**config.mk**
```make
export PLATFORM = ihp-sg13g2
export DESIGN_NAME = uart_tx
export DESIGN_NICKNAME = d
export VERILOG_FILES = /design/src/rtl/uart_defs_pkg.sv /design/src/rtl/uart_bit_timer.sv /design/src/rtl/uart_tx.sv
export SDC_FILE = /design/constraint.sdc
export NUM_CORES = 1
export LEC_CHECK = 0
export BUFFER_PORTS_ARGS = -buffer_cell sg13g2_buf_2
export CORE_UTILIZATION = 55
export CTS_CLUSTER_SIZE = 5
export DETAILED_ROUTE_END_ITERATION = 16
export GPL_ROUTABILITY_DRIVEN = 0
export PLACE_DENSITY = 0.77
export REMOVE_ABC_BUFFERS = 1
export SYNTH_ARGS = -nofsm -noshare
export SYNTH_HDL_FRONTEND = slang
export SYNTH_HIERARCHICAL = 1
export SYNTH_SLANG_ARGS = --single-unit
export TNS_END_PERCENT = 5
```
**constraint.sdc**
```tcl
create_clock -name clk -period 2.7 [get_ports clk]
set_clock_uncertainty 0.05 [all_clocks]
set_input_delay 0.135 -clock clk [delete_from_list [all_inputs] [get_ports clk]]
set_output_delay 0.135 -clock clk [all_outputs]
set_load 0.01 [all_outputs]
```
**src/rtl/uart_defs_pkg.sv**
```systemverilog
// ---------------------------------------------------------------------------
// uart_defs_pkg
// Shared constants and types for the starter-board UART (transmitter and
// receiver). Holds the framing constants for 8N1, the default bit period for
// a 50 MHz clock at 115200 baud, and the serial FSM state encoding.
// ---------------------------------------------------------------------------
package uart_defs_pkg;

    // 8N1 framing: one start bit, eight data bits, one stop bit.
    localparam int DATA_BITS  = 8;
    localparam int FRAME_BITS = 10;

    // 50_000_000 / 115_200 rounds to 434 clocks per serial bit.
    localparam int DEFAULT_CLKS_PER_BIT = 434;

    // Serial line state machine, shared by the transmitter and receiver.
    typedef enum logic [1:0] {
        ST_IDLE  = 2'd0,
        ST_START = 2'd1,
        ST_DATA  = 2'd2,
        ST_STOP  = 2'd3
    } uart_state_e;

endpackage

```
**src/rtl/uart_bit_timer.sv**
```systemverilog
// ---------------------------------------------------------------------------
// uart_bit_timer
// Baud-period counter. Counts 0..CLKS_PER_BIT-1 and flags the final cycle of
// each bit period. A restart clears the count so that bit timing is aligned
// to the start of each frame and never drifts across frames.
//
// Ports:
//   clk      - system clock, rising edge
//   reset    - synchronous active-high reset, clears the count
//   restart  - clear the count at this edge (held high while idle)
//   bit_done - high during the last cycle of a bit period
// ---------------------------------------------------------------------------
module uart_bit_timer #(
    parameter int CLKS_PER_BIT = 434
) (
    input  logic clk,
    input  logic reset,
    input  logic restart,
    output logic bit_done
);

    localparam int CNT_W = (CLKS_PER_BIT > 1) ? $clog2(CLKS_PER_BIT) : 1;
    localparam logic [CNT_W-1:0] LAST_CNT = CNT_W'(CLKS_PER_BIT - 1);

    logic [CNT_W-1:0] cnt_q;
    logic [CNT_W-1:0] cnt_d;

    // bit_done is decoded from the count alone (not from restart) so the
    // parent can use it to decide whether to restart without forming a loop.
    // With CLKS_PER_BIT >= 2 the terminal count is never 0, so a count held
    // at 0 during idle never produces a spurious bit_done.
    always_comb begin
        bit_done = (cnt_q == LAST_CNT);
        cnt_d    = cnt_q + CNT_W'(1);
        if (restart || bit_done) begin
            cnt_d = '0;
        end
    end

    always_ff @(posedge clk) begin
        if (reset) begin
            cnt_q <= '0;
        end else begin
            cnt_q <= cnt_d;
        end
    end

endmodule

```
**src/rtl/uart_tx.sv**
```systemverilog
// ---------------------------------------------------------------------------
// uart_tx
// 8N1 serial transmitter with a one-entry holding register in front of the
// shift register, so a byte written while a frame is on the line is sent
// immediately after the current stop bit with no idle gap.
//
// Ports:
//   clk     - system clock, rising edge
//   reset   - synchronous active-high reset; aborts any frame in progress
//   tx_data - byte to send, sampled when a write is accepted
//   tx_wr   - write strobe; accepted at an edge where tx_flag is high
//   tx_flag - registered; 1 = holding register empty
//   txd     - registered serial output, idle high
//   busy    - registered; 1 from start bit through stop bit
// ---------------------------------------------------------------------------
module uart_tx
    import uart_defs_pkg::*;
#(
    parameter int CLKS_PER_BIT = DEFAULT_CLKS_PER_BIT
) (
    input  logic                 clk,
    input  logic                 reset,
    input  logic [DATA_BITS-1:0] tx_data,
    input  logic                 tx_wr,
    output logic                 tx_flag,
    output logic                 txd,
    output logic                 busy
);

    uart_state_e          state_q, state_d;
    logic [DATA_BITS-1:0] hold_q, hold_d;
    logic                 hold_full_q, hold_full_d;
    logic [DATA_BITS-1:0] shift_q, shift_d;
    logic [2:0]           bit_cnt_q, bit_cnt_d;
    logic                 txd_q, txd_d;
    logic                 busy_q, busy_d;
    logic                 tx_flag_q, tx_flag_d;

    logic accept;
    logic transfer;
    logic restart;
    logic bit_done;

    uart_bit_timer #(
        .CLKS_PER_BIT(CLKS_PER_BIT)
    ) u_bit_timer (
        .clk     (clk),
        .reset   (reset),
        .restart (restart),
        .bit_done(bit_done)
    );

    // A write and a transfer can never coincide: tx_flag is low exactly
    // when the holding register is full, and transfers need it full.
    // The timer is held cleared while idle and cleared again on each
    // transfer so every frame starts with a fresh bit period.
    always_comb begin
        accept   = tx_wr && tx_flag_q;
        transfer = hold_full_q &&
                   ((state_q == ST_IDLE) || ((state_q == ST_STOP) && bit_done));
        restart  = transfer || (state_q == ST_IDLE);
    end

    // Holding register; tx_flag is the registered inverse of its full bit.
    always_comb begin
        hold_d      = hold_q;
        hold_full_d = hold_full_q;
        if (accept) begin
            hold_d      = tx_data;
            hold_full_d = 1'b1;
        end else if (transfer) begin
            hold_full_d = 1'b0;
        end
        tx_flag_d = !hold_full_d;
    end

    // Shifter and bit counter. The shifter is not advanced on the
    // START->DATA edge, so bit 0 is presented first; it shifts right at the
    // end of each data bit. The 3-bit counter wraps naturally after bit 7.
    always_comb begin
        shift_d   = shift_q;
        bit_cnt_d = bit_cnt_q;
        if (transfer) begin
            shift_d   = hold_q;
            bit_cnt_d = '0;
        end else if ((state_q == ST_DATA) && bit_done) begin
            shift_d   = shift_q >> 1;
            bit_cnt_d = bit_cnt_q + 3'd1;
        end
    end

    // Next-state logic. STOP goes straight back to START when a byte is
    // waiting, which is what gives back-to-back frames with no gap.
    always_comb begin
        state_d = state_q;
        unique case (state_q)
            ST_IDLE: begin
                if (transfer) state_d = ST_START;
            end
            ST_START: begin
                if (bit_done) state_d = ST_DATA;
            end
            ST_DATA: begin
                if (bit_done && (bit_cnt_q == 3'd7)) state_d = ST_STOP;
            end
            ST_STOP: begin
                if (transfer)      state_d = ST_START;
                else if (bit_done) state_d = ST_IDLE;
            end
            default: state_d = ST_IDLE;
        endcase
    end

    // Output decode from the next state so txd and busy come straight from
    // flops and change on the same edge as the state.
    always_comb begin
        txd_d  = 1'b1;
        busy_d = 1'b1;
        unique case (state_d)
            ST_IDLE:  busy_d = 1'b0;
            ST_START: txd_d  = 1'b0;
            ST_DATA:  txd_d  = shift_d[0];
            ST_STOP:  txd_d  = 1'b1;
            default:  busy_d = 1'b0;
        endcase
    end

    // State register.
    always_ff @(posedge clk) begin
        if (reset) begin
            state_q <= ST_IDLE;
        end else begin
            state_q <= state_d;
        end
    end

    // Datapath and output registers. Reset drops any frame in progress and
    // empties the holding register.
    always_ff @(posedge clk) begin
        if (reset) begin
            hold_q      <= '0;
            hold_full_q <= 1'b0;
            shift_q     <= '0;
            bit_cnt_q   <= '0;
            txd_q       <= 1'b1;
            busy_q      <= 1'b0;
            tx_flag_q   <= 1'b1;
        end else begin
            hold_q      <= hold_d;
            hold_full_q <= hold_full_d;
            shift_q     <= shift_d;
            bit_cnt_q   <= bit_cnt_d;
            txd_q       <= txd_d;
            busy_q      <= busy_d;
            tx_flag_q   <= tx_flag_d;
        end
    end

    assign txd     = txd_q;
    assign busy    = busy_q;
    assign tx_flag = tx_flag_q;

endmodule

```
[Word-level counts from Yosys, hierarchy flattened]
Index checks and enable logic that the tools add are counted.
Storage, ports and cells
  register bits after elaboration: 34
  latch bits: 0
  memory bits (writable): 0
  ROM bits: 0
  input port bits: 11
  output and inout bits: 3
  memories: 0
Operators by class
  $add $sub $neg: 2
  multiply operators: 0
  div/mod/pow operators: 0
  $lt $le $gt $ge: 0
  equal/unequal tests: 7
  shifts and indexed selects: 0
  muxes and demuxes: 12
  bitwise operators: 0
  reductions and logical operators: 14
Operators by type and width (number)
  2-to-1 mux 8 bit: 2
  2-to-1 mux 2 bit: 5
  adder 9 x 1 -> 9 bit, second input constant: 1
  == test 9 bit, second input constant: 1
  case mux 2 bit (4 select lines): 1
  == test 2 bit, second input constant: 3
  logical AND 1 bit: 5
  == test 2 x 1 -> 1 bit, second input constant: 2
  zero test 2 bit: 2
  OR reduction 2 bit: 2
  adder 3 x 1 -> 3 bit, second input constant: 1
  == test 3 bit, second input constant: 1
  logical OR 1 bit: 3
  2-to-1 mux 1 bit: 3
  case mux 1 bit (2 select lines): 1
  nonzero test 2 bit: 1
  zero test 1 bit: 1

[Depth between registers and ports, before layout]
Gate-level depths: netlist of the first run.
  depth in word-level cells: 8
  gate-level depth with buffers: 8
  depth with buffers taken out: 8

[Cells and area by module]
The synthesis of the first run kept the hierarchy.
Modules (own cells, without submodules)
  uart_tx: times used 1, cells each 121, area each 2080.9 um2, sequential area each 1224.7 um2
  uart_bit_timer: times used 1, cells each 49, area each 869.1 um2, sequential area each 440.9 um2

[Least setup slack after synthesis of the first run]
Ideal clock, no wire load.
  kind: reg-to-reg
  from: register u_bit_timer.cnt_q[0]
  to: register txd_q (netlist: txd)
  library setup time: 0.124 ns
  arrival time: 1.337 ns
  setup slack: 1.189 ns
  cell stages (with the launch flop): 9
  period minus slack after synthesis: 1.511 ns
  cell sequence: dfrbpq_1 nand2b_1 nor4_2 and2_1 nand3_1 a21oi_1 mux2_1 nor4_2 a21oi_1
On the way
  longest elaborated chain between the ends: 8
  elaborated cells on any way between the ends: 17
  those cells by class: eq/ne (3); mux (9); reduce/logical (5)
RTL lines
  start: declaration: line uart_bit_timer.sv:25  | logic [CNT_W-1:0] cnt_q;
  start signal: assignment: line uart_bit_timer.sv:44  | cnt_q <= cnt_d;
  == test 9 bit (*): line uart_bit_timer.sv:33  | bit_done = (cnt_q == LAST_CNT);
  named net bit_done: line uart_tx.sv:42  | logic bit_done;
  logical AND 1 bit: line uart_tx.sv:60  | ((state_q == ST_IDLE) || ((state_q == ST_STOP) && bit_done));
  logical OR 1 bit: line uart_tx.sv:60
  logical AND 1 bit: line uart_tx.sv:59  | transfer = hold_full_q &&
  2-to-1 mux 2 bit (on tied branches): line uart_tx.sv:107, uart_tx.sv:98
  case mux 2 bit (4 select lines): line uart_tx.sv:96  | unique case (state_q)
  == test 2 bit or == test 2 x 1 -> 1 bit (tied branches): line uart_tx.sv:119  | unique case (state_d)
  case mux 1 bit (2 select lines) (*): line uart_tx.sv:119
  end signal: assignment: line uart_tx.sv:153  | txd_q <= txd_d;
  end: declaration: line uart_tx.sv:35  | logic txd_q, txd_d;
The timed path passes the listed nets; every way through them passes the cells marked *. The select of a mux whose other input is x is not followed.
A chain may end at the register's enable or synchronous reset.

[Worst setup path after layout of the first run]
  from: register u_bit_timer.cnt_q[5]
  to: register shift_q[6]
On the way
  longest elaborated chain between the ends: 5
  elaborated cells on any way between the ends: 7
  those cells by class: eq/ne (1); mux (1); reduce/logical (5)
RTL lines
  == test 9 bit (*): line uart_bit_timer.sv:33
  named net bit_done: line uart_tx.sv:42
  logical AND 1 bit: line uart_tx.sv:60
  logical OR 1 bit: line uart_tx.sv:60
  logical AND 1 bit: line uart_tx.sv:59
  2-to-1 mux 8 bit or nonzero test 2 bit (tied branches)
  end signal: assignment: line uart_tx.sv:151  | shift_q <= shift_d;
  end: declaration: line uart_tx.sv:33  | logic [DATA_BITS-1:0] shift_q, shift_d;
The timed path passes the listed nets; every way through them passes the cells marked *.

==> results of run 1 <==
[cell usage in the layout (no fill, tap or decap), types with 4 or more instances in the layout]
| cell type | n |
|---|---|
| buf_2 | 13 |
| inv_1 | 16 |
| a22oi_1 | 6 |
| or3_1 | 4 |
| buf_1 | 9 |
| nor2_1 | 6 |
| dfrbpq_1 | 34 |
| buf_4 | 9 |
| tiehi | 34 |
| nand2_1 | 29 |
| or2_1 | 4 |
| nor3_1 | 9 |
| nand3_1 | 4 |
| a21oi_1 | 19 |
| o21ai_1 | 6 |
| a221oi_1 | 4 |
| xnor2_1 | 7 |
[metal layers]
layer   track usage  vias up
Metal1            -      698
Metal2        0.157      587
Metal4            0        0
Metal5            0        -
Metal3       0.0800       25
[where the power goes]
| group | total, mW | internal [mW] | switching (mW) |
|---|---|---|---|
| logic | 0.0437 | 0.0160 | 0.0277 |
| registers | 0.703 | 0.697 | 0.00629 |
| clock network | 0.246 | 0.128 | 0.117 |
| total | 0.992 | 0.841 | 0.151 |
[state kept, by name, indices dropped and copies added (netlist names), 2 cells and up]
signal,cells
u_bit_timer/cnt_q,9
hold_q,8
shift_q,8
bit_cnt_q,3
state_q,2
[layout make-up]
type                            count  area (sq um)  share of cell area
Inverter                           10          54.4              0.0157
Sequential cell                    34          1670               0.480
Clock buffer                        9           131              0.0377
Timing Repair Buffer               22           183              0.0528
Multi-Input combinational cell    117          1160               0.333
Tie cell                           34           247              0.0711
Clock inverter                      6          32.7             0.00941
[cell families after synthesis]
family | after synthesis | share of synthesized area
AOI/OAI and AO/OA | 35 | 0.119
DFF | 34 | 0.565
muxes | 2 | 0.0123
xor gates and xnor gates | 8 | 0.0394
buffers and inverters | 17 | 0.0387
other | 2 | 0.00492
and+or+nand+nor | 72 | 0.221
[stage by stage]
step | utilization | cells | worst slack, ns | total power, mW | hold WS, ns
floorplan | - | 195 | 0.977 | 0.734 | 0.138
global placement | 0.631 | 217 | 0.962 | 0.752 | 0.243
detailed placement | 0.631 | 217 | 0.845 | 0.754 | 0.243
CTS | 0.662 | 232 | 0.812 | 1.00 | 0.0226
global route | 0.662 | 232 | 0.635 | 1.03 | 0.0176
finish | 0.662 | 232 | 0.799 | 0.992 | 0.0326
[critical path, cell delays in order (launching register included)]
cell and delay [ns]:
dfrbpq_1 0.24, nand2_1 0.14, nor4_2 0.24, and2_1 0.18, nand3_1 0.16, a21oi_1 0.26, buf_1 0.22, nor2_1 0.15
nand2_1 0.07, a21oi_1 0.07
[final timing paths]
check	slack (ns)	to	cells past startpoint	start
hold / removal	0.03	hold_q[3]	3	tx_data[3]
setup reg to reg	0.80	shift_q[6]	9	u_bit_timer/cnt_q[5]
hold reg to reg	0.25	hold_q[0]	2	hold_q[0]
setup / recovery	0.80	shift_q[6]	9	u_bit_timer/cnt_q[5]
==> results.json, run 1 <==
{
  "irDropWorstVdd_v": 0.00194,
  "hpwl_um": 3330,
  "timing.fmax_mhz": 526,
  "cts_setup_buffers": 0,
  "synth_cells": 170,
  "ys_ff_latch": 34,
  "slew_headroom": 0.879,
  "setup_viol": 0,
  "max_slew.worst_pin.slew_ns": 0.304,
  "yosys_warnings": 4,
  "grt_pass1_wl_um": 7430,
  "cts-root-buf": "buf_4",
  "status": "finished clean",
  "grt.total_usage": 0.0566,
  "seq_area_frac_synth": 0.565,
  "period_minus_slack_ns": 1.90,
  "cts_resized": 0,
  "cts_buffer_depth": 2,
  "post-route-period-util": 0.704,
  "cts_hold_buf": 0,
  "ys_top_cells_by_area": "dfrbpq_1, nand2_1, a21oi_1",
  "numCtsBuffers": 9,
  "drv_fanout": 0,
  "crit_required_ns": 2.74,
  "core_area_sq_um": 5240,
  "cts_sinks": 34,
  "die_w_um": 108,
  "ioPinCount": 14,
  "vias": 1310,
  "synthesis.area_sq_um": 2950,
  "cts_tree": "done",
  "maxCapViolations": 0,
  "num_rows": 19,
  "ys_types": 27,
  "wl_metal4_um": 105,
  "antenna_found_initial": 0,
  "start_kind": "flip-flop",
  "fp.dieH_um": 108,
  "nets": 239,
  "wl_metal3_um": 1770,
  "wirelength_um": 4270,
  "detail-route-antenna-nets": 0,
  "avgSynthCellArea_sq_um": 17.4,
  "worstSkewPairLatency_ns": 0.22,
  "power.density_nw_per_um2": 286,
  "p_leak_nw": 123,
  "hold_viol": 0,
  "synthToLayoutAreaGrowth_pct": 17.6,
  "cp_max_fo": 8,
  "min_path_type": "in2reg",
  "drc": 0,
  "stdcell_area_sq_um": 3470,
  "drive_gt1_frac": 0.108,
  "finalMaxSlewViolations": 0,
  "fillers": 268,
  "initial_utilization": 0.563,
  "cp-end-kind": "flip-flop",
  "die_area_sq_um": 11700,
  "highest_layer": "Metal4",
  "fin_setup_tns_ns": 0,
  "tapCellCount": 0,
  "grt.overflow.total": 0,
  "diodes": 0,
  "grt_max_degree": 9,
  "dr.first_iter.drc_count": 70,
  "arrival_ns": 1.95,
  "metal2Wirelength_um": 2390,
  "yosysTopAreaCellShare": 0.565,
  "synth_ff_type": "dfrbpq_1",
  "viasPerCell": 5.65,
  "path_class": "reg2reg",
  "first_global_vias": 1326,
  "clk_transition_reported_paths_ns": 0.04,
  "yosys.area.top_type": "dfrbpq_1",
  "synth_commonest_cells": "dfrbpq_1, nand2_1, a21oi_1",
  "drt_pass1_iterations": 4,
  "rsz0062_at_grt": "false",
  "yosysMostFrequentCell": "dfrbpq_1",
  "numPortBuffers": 13,
  "wire_per_inst_um": 18.4,
  "postPlaceCellArea_sq_um": 3310,
  "htreeDepth": 3
}
No activity file was read; power rests on OpenSTA's default activity.
==> inputs of run 2 (changes only) <==
--- a/config.mk
+++ b/config.mk
@@ -6,11 +6,11 @@
 export NUM_CORES = 1
 export LEC_CHECK = 0
 export BUFFER_PORTS_ARGS = -buffer_cell sg13g2_buf_2
-export CORE_UTILIZATION = 55
+export CORE_UTILIZATION = 52
 export CTS_CLUSTER_SIZE = 5
 export DETAILED_ROUTE_END_ITERATION = 16
 export GPL_ROUTABILITY_DRIVEN = 0
-export PLACE_DENSITY = 0.77
+export PLACE_DENSITY = 0.76
 export REMOVE_ABC_BUFFERS = 1
 export SYNTH_ARGS = -nofsm -noshare
 export SYNTH_HDL_FRONTEND = slang
==> constraint.sdc (replaced) <==
create_clock -name clk -period 1.6 [get_ports clk]
set_clock_uncertainty 0.05 [all_clocks]
set_input_delay 0.08 -clock clk [delete_from_list [all_inputs] [get_ports clk]]
set_output_delay 0.08 -clock clk [all_outputs]
set_load 0.01 [all_outputs]
==> results.json, run 2 (synthesis results as in run 1) <==
{
  "status": "finished clean",
  "period_minus_slack_ns": 1.48,
  "synthToLayoutAreaGrowth_pct": 27.6,
  "num_rows": 19,
  "first_global_vias": 1409,
  "nets": 258,
  "grt.total_usage": 0.0585,
  "viasPerCell": 5.47,
  "critPathTopFamily": "simple AND/OR/NAND/NOR gates",
  "fin_util": 0.700,
  "hold_slack_ns": 0.0231,
  "grt.overflow.total": 0,
  "grt_most_used_layer": "Metal2",
  "fp.dieH_um": 110,
  "slew_headroom": 0.855,
  "setup_viol": 0,
  "core_area_sq_um": 5380,
  "wirelength_um": 4630,
  "cpPeakStageDelay_ns": 0.21,
  "drv_fanout": 0,
  "finalMaxSlewViolations": 0,
  "die_w_um": 110,
  "crit_path_top_delay_cell": "dfrbpq_1",
  "place_inst": 221,
  "arrival_ns": 1.52,
  "numCtsBuffers": 9,
  "largest_reg_flops": 9,
  "largest_registers": "u_bit_timer/cnt_q x9, hold_q x8, shift_q x8",
  "hold_viol": 0,
  "cp_num_buf_inv": 1,
  "crit_required_ns": 1.64,
  "hpwl_um": 3400,
  "metal2_usage": 0.152,
  "cts_tree": "done",
  "fin_cells": 251,
  "rsz0062_at_grt": "true",
  "tapCellCount": 0,
  "antenna_found_initial": 0,
  "maxCapViolations": 0,
  "die_area_sq_um": 12200,
  "cts_buffer_depth": 2,
  "min_path_type": "in2reg",
  "cts_sinks": 34,
  "p_leak_nw": 116,
  "dr.first_iter.drc_count": 67,
  "top_register": "u_bit_timer/cnt_q",
  "numPortBuffers": 13,
  "grt_use_metal3": 0.0899,
  "worstPathCellList": "nand2b_1 -> nor4_2 -> and2_2 -> nand3b_1 -> buf_4 -> nor4_2 -> nand3b_1 -> nor4_2 -> a21oi_1",
  "cp_common_cell": "nor4_2",
  "postPlaceCellArea_sq_um": 3330,
  "vias": 1373,
  "cts-root-buf": "buf_4",
  "htreeDepth": 3,
  "drc": 0,
  "stdcell_area_sq_um": 3760,
  "path_class": "reg2reg",
  "grt_max_degree": 9,
  "power.density_nw_per_um2": 453,
  "cp-end-kind": "flip-flop",
  "start_kind": "flip-flop",
  "irDropWorstVdd_v": 0.00608,
  "detail-route-antenna-nets": 0,
  "cp_max_fo": 5,
  "diodes": 0,
  "worstSkewPairLatency_ns": 0.22,
  "drive_gt1_frac": 0.131,
  "wire_per_inst_um": 18.4,
  "mostFrequentLayoutCells": "dfrbpq_1, tiehi, nand2_1",
  "timing.fmax_mhz": 675,
  "drt_pass1_iterations": 7,
  "grt_use_metal4": 0.000396,
  "ioPinCount": 14,
  "clk_transition_reported_paths_ns": 0.04,
  "initial_utilization": 0.549,
  "power_mw": 1.70,
  "grt_pass1_wl_um": 7980,
  "post-route-period-util": 0.926,
  "max_slew.worst_pin.slew_ns": 0.364
}
run 2: metal layers:
metal   part of all wire  up-vias  wire (um)
Metal5           0.00022        -          1
Metal4             0.021        2         99
Metal3              0.42       31       1930
Metal2              0.56      599       2600
Metal1                 -      741          -
run 2: what timing repair did:
item / 4_1_cts / 5_1_grt
setup buffers: 0 / 2
setup endpoints to repair: 0 / 21
resized for setup: 0 / 8
hold endpoints to repair: 8 / 0
hold buffers: 13 / 0
run 2: layout make-up:
type / instances / area [sq um]
flip-flops and latches: 34 / 1670
clock inverters: 6 / 32.7
repair buffers: 41 / 457
clock buffers: 9 / 131
inverters: 10 / 54.4
fillers: 274 / 1610
multi-input cells: 117 / 1180
tie cells: 34 / 247
run 2: path summary, 6_finish.rpt:
check / from / end / slack [ns] / cells after the start
max reg2reg: u_bit_timer/cnt_q[1] / txd / 0.12 / 9
max: u_bit_timer/cnt_q[1] / txd / 0.12 / 9
min reg2reg: shift_q[2] / shift_q[2] / 0.25 / 2
min: tx_wr / hold_full_q / 0.02 / 3
run 2: worst register-to-register path, stage delays in order, from the launching register on:
cell and delay, ns:
dfrbpq_1 0.21, nand2b_1 0.13, nor4_2 0.17, and2_2 0.15, nand3b_1 0.13, buf_4 0.12
nor4_2 0.13, nand3b_1 0.13, nor4_2 0.05, a21oi_1 0.08
run 2: power breakdown:
group	total [mW]	switching [mW]	internal [mW]
clock network	0.420	0.203	0.217
registers	1.18	0.00932	1.18
logic	0.0994	0.0517	0.0476
total	1.70	0.264	1.44
run 2: stage by stage:
| stage | setup slack, ns | TNS, ns |
|---|---|---|
| after floorplan | -0.123 | -0.202 |
| after global placement | 0.102 | 0 |
| after detailed placement | 0.0342 | 0 |
| after CTS | 0.0144 | 0 |
| after global routing | -0.0450 | -0.0450 |
| final | 0.118 | 0 |
==> inputs of run 3 (changes only) <==
--- a/config.mk
+++ b/config.mk
@@ -6,11 +6,11 @@
 export NUM_CORES = 1
 export LEC_CHECK = 0
 export BUFFER_PORTS_ARGS = -buffer_cell sg13g2_buf_2
-export CORE_UTILIZATION = 52
+export CORE_UTILIZATION = 55
 export CTS_CLUSTER_SIZE = 5
 export DETAILED_ROUTE_END_ITERATION = 16
 export GPL_ROUTABILITY_DRIVEN = 0
-export PLACE_DENSITY = 0.76
+export PLACE_DENSITY = 0.77
 export REMOVE_ABC_BUFFERS = 1
 export SYNTH_ARGS = -nofsm -noshare
 export SYNTH_HDL_FRONTEND = slang
==> constraint.sdc (replaced) <==
create_clock -name clk -period 1.5 [get_ports clk]
set_clock_uncertainty 0.05 [all_clocks]
set_input_delay 0.075 -clock clk [delete_from_list [all_inputs] [get_ports clk]]
set_output_delay 0.075 -clock clk [all_outputs]
set_load 0.01 [all_outputs]
==> results.json, run 3 (synthesis results as in run 1) <==
{
  "cts-root-buf": "buf_4",
  "viasPerCell": 5.35,
  "multiInputGateArea_sq_um": 1180,
  "tapCellCount": 0,
  "numCtsBuffers": 9,
  "swShare": 0.154,
  "cts_sinks": 34,
  "min_path_type": "in2reg",
  "path_class": "reg2reg",
  "num_rows": 19,
  "synthToLayoutAreaGrowth_pct": 27.2,
  "drc": 0,
  "regArea_sq_um": 1670,
  "irDropWorstVdd_v": 0.00394,
  "largest_reg_flops": 9,
  "rsz0062_at_grt": "true",
  "die_w_um": 108,
  "status": "finished clean",
  "grt_use_metal3": 0.0842,
  "grt.overflow.total": 0,
  "hpwl_um": 3460,
  "dr.first_iter.drc_count": 79,
  "hold_viol": 0,
  "power.density_nw_per_um2": 483,
  "post-route-period-util": 0.971,
  "grt_pass1_wl_um": 7780,
  "p_clk_frac": 0.245,
  "numPortBuffers": 13,
  "max_slew.worst_pin.slew_ns": 0.362,
  "nets": 258,
  "initial_utilization": 0.563,
  "grt_most_used_layer": "Metal2",
  "largest_registers": "u_bit_timer/cnt_q x9, hold_q x8, shift_q x8",
  "slew_headroom": 0.856,
  "antenna_found_initial": 0,
  "die_area_sq_um": 11700,
  "grt_max_degree": 9,
  "finalMaxSlewViolations": 0,
  "start_kind": "flip-flop",
  "p_leak_nw": 111,
  "worstSkewPairLatency_ns": 0.22,
  "setup_viol": 0,
  "vias": 1342,
  "hold_depth": 3,
  "crit_required_ns": 1.54,
  "stdcell_area_sq_um": 3750,
  "pwr-share-seq": 0.698,
  "grt.total_usage": 0.0589,
  "htreeDepth": 3,
  "timing.fmax_mhz": 686,
  "fp.dieH_um": 108,
  "ioPinCount": 14,
  "grt_use_metal4": 0.00122,
  "metal2_usage": 0.161,
  "fillers": 249,
  "cp-end-kind": "flip-flop",
  "diodes": 0,
  "cts_buffer_depth": 2,
  "detail-route-antenna-nets": 0,
  "final_common_cell": "tiehi",
  "top_register": "u_bit_timer/cnt_q",
  "pwr-share-comb": 0.057,
  "mostFrequentLayoutCells": "tiehi, dfrbpq_1, nand2_1",
  "core_area_sq_um": 5240,
  "maxCapViolations": 0,
  "drt_pass1_iterations": 4,
  "first_global_vias": 1358,
  "cts_tree": "done",
  "wirelength_um": 4570,
  "period_minus_slack_ns": 1.46,
  "wire_per_inst_um": 18.2,
  "cp_max_fo": 5,
  "clk_transition_reported_paths_ns": 0.04,
  "arrival_ns": 1.50,
  "power.internal_mw": 1.53,
  "postPlaceCellArea_sq_um": 3370,
  "worstRegToRegCells": 9,
  "drive_gt1_frac": 0.147,
  "switching_power_mw": 0.278,
  "drv_fanout": 0,
  "hold_slack_ns": 0.0146
}
[run 3: changes by cell type in the layout (fill, tap and decap cells not counted), moves of 2 or more]
cell / previous run / this run
buf_1: 11 / 16
dfrbpq_1: 34 / 30
dlygate4sd3_1: 13 / 9
buf_2: 15 / 13
dfrbpq_2: 0 / 4
[run 3: metrics by stage]
stage	setup TNS, ns	setup slack [ns]	power (mW)	instances	util
after floorplan	-1.02	-0.223	1.32	195	-
after global placement	0	0.0906	1.36	223	0.643
after detailed placement	0	0.0329	1.36	223	0.643
after CTS	0	0.0135	1.82	247	0.702
after global routing	-0.0617	-0.0369	1.88	251	0.716
final	0	0.0433	1.81	251	0.716
[run 3: what timing repair did]
item                       CTS  global route
hold buffers                 9             0
resized for setup            0            11
hold endpoints to repair    13             0
setup buffers                0             4
setup endpoints to repair    0            20
[run 3: power by group through the flow]
stage / clock (mW) / combinational (mW) / sequential, mW
2_1_floorplan: 0 / 0.0444 / 1.28
3_3_place_gp: 0 / 0.0810 / 1.28
3_5_place_dp: 0 / 0.0837 / 1.28
4_1_cts: 0.461 / 0.0982 / 1.26
5_1_grt: 0.496 / 0.116 / 1.27
6_report: 0.445 / 0.103 / 1.26
[run 3: worst max-delay path: stages, from the launching register on]
cell and delay [ns]:
dfrbpq_2 0.20, or2_1 0.13, nor4_2 0.16, and2_2 0.16
nand3b_1 0.15, buf_1 0.11, nor4_2 0.12, nand3b_1 0.13
nor4_2 0.05, a21oi_1 0.08
[run 3: final cells by class]
| type | instances | share of cell area |
|---|---|---|
| sequential | 34 | 0.446 |
| multi-input combinational | 117 | 0.315 |
| timing repair buffer | 41 | 0.116 |
| tie | 34 | 0.0658 |
| clock buffer | 9 | 0.0348 |
| inverter | 10 | 0.0145 |
| clock inverter | 6 | 0.00870 |
[run 3: path summary, 6_finish.rpt]
kind	start	end	slack [ns]
worst max-delay path	u_bit_timer/cnt_q[6]	txd	0.04
worst min-delay path	tx_wr	hold_full_q	0.01
worst max register to register	u_bit_timer/cnt_q[6]	txd	0.04
worst min register to register	hold_q[0]	hold_q[0]	0.26
[run 3: per-layer routing]
metal | wire [um] | up-vias
Metal5 | 0 | -
Metal4 | 81 | 0
Metal3 | 1860 | 25
Metal2 | 2630 | 580
Metal1 | - | 737
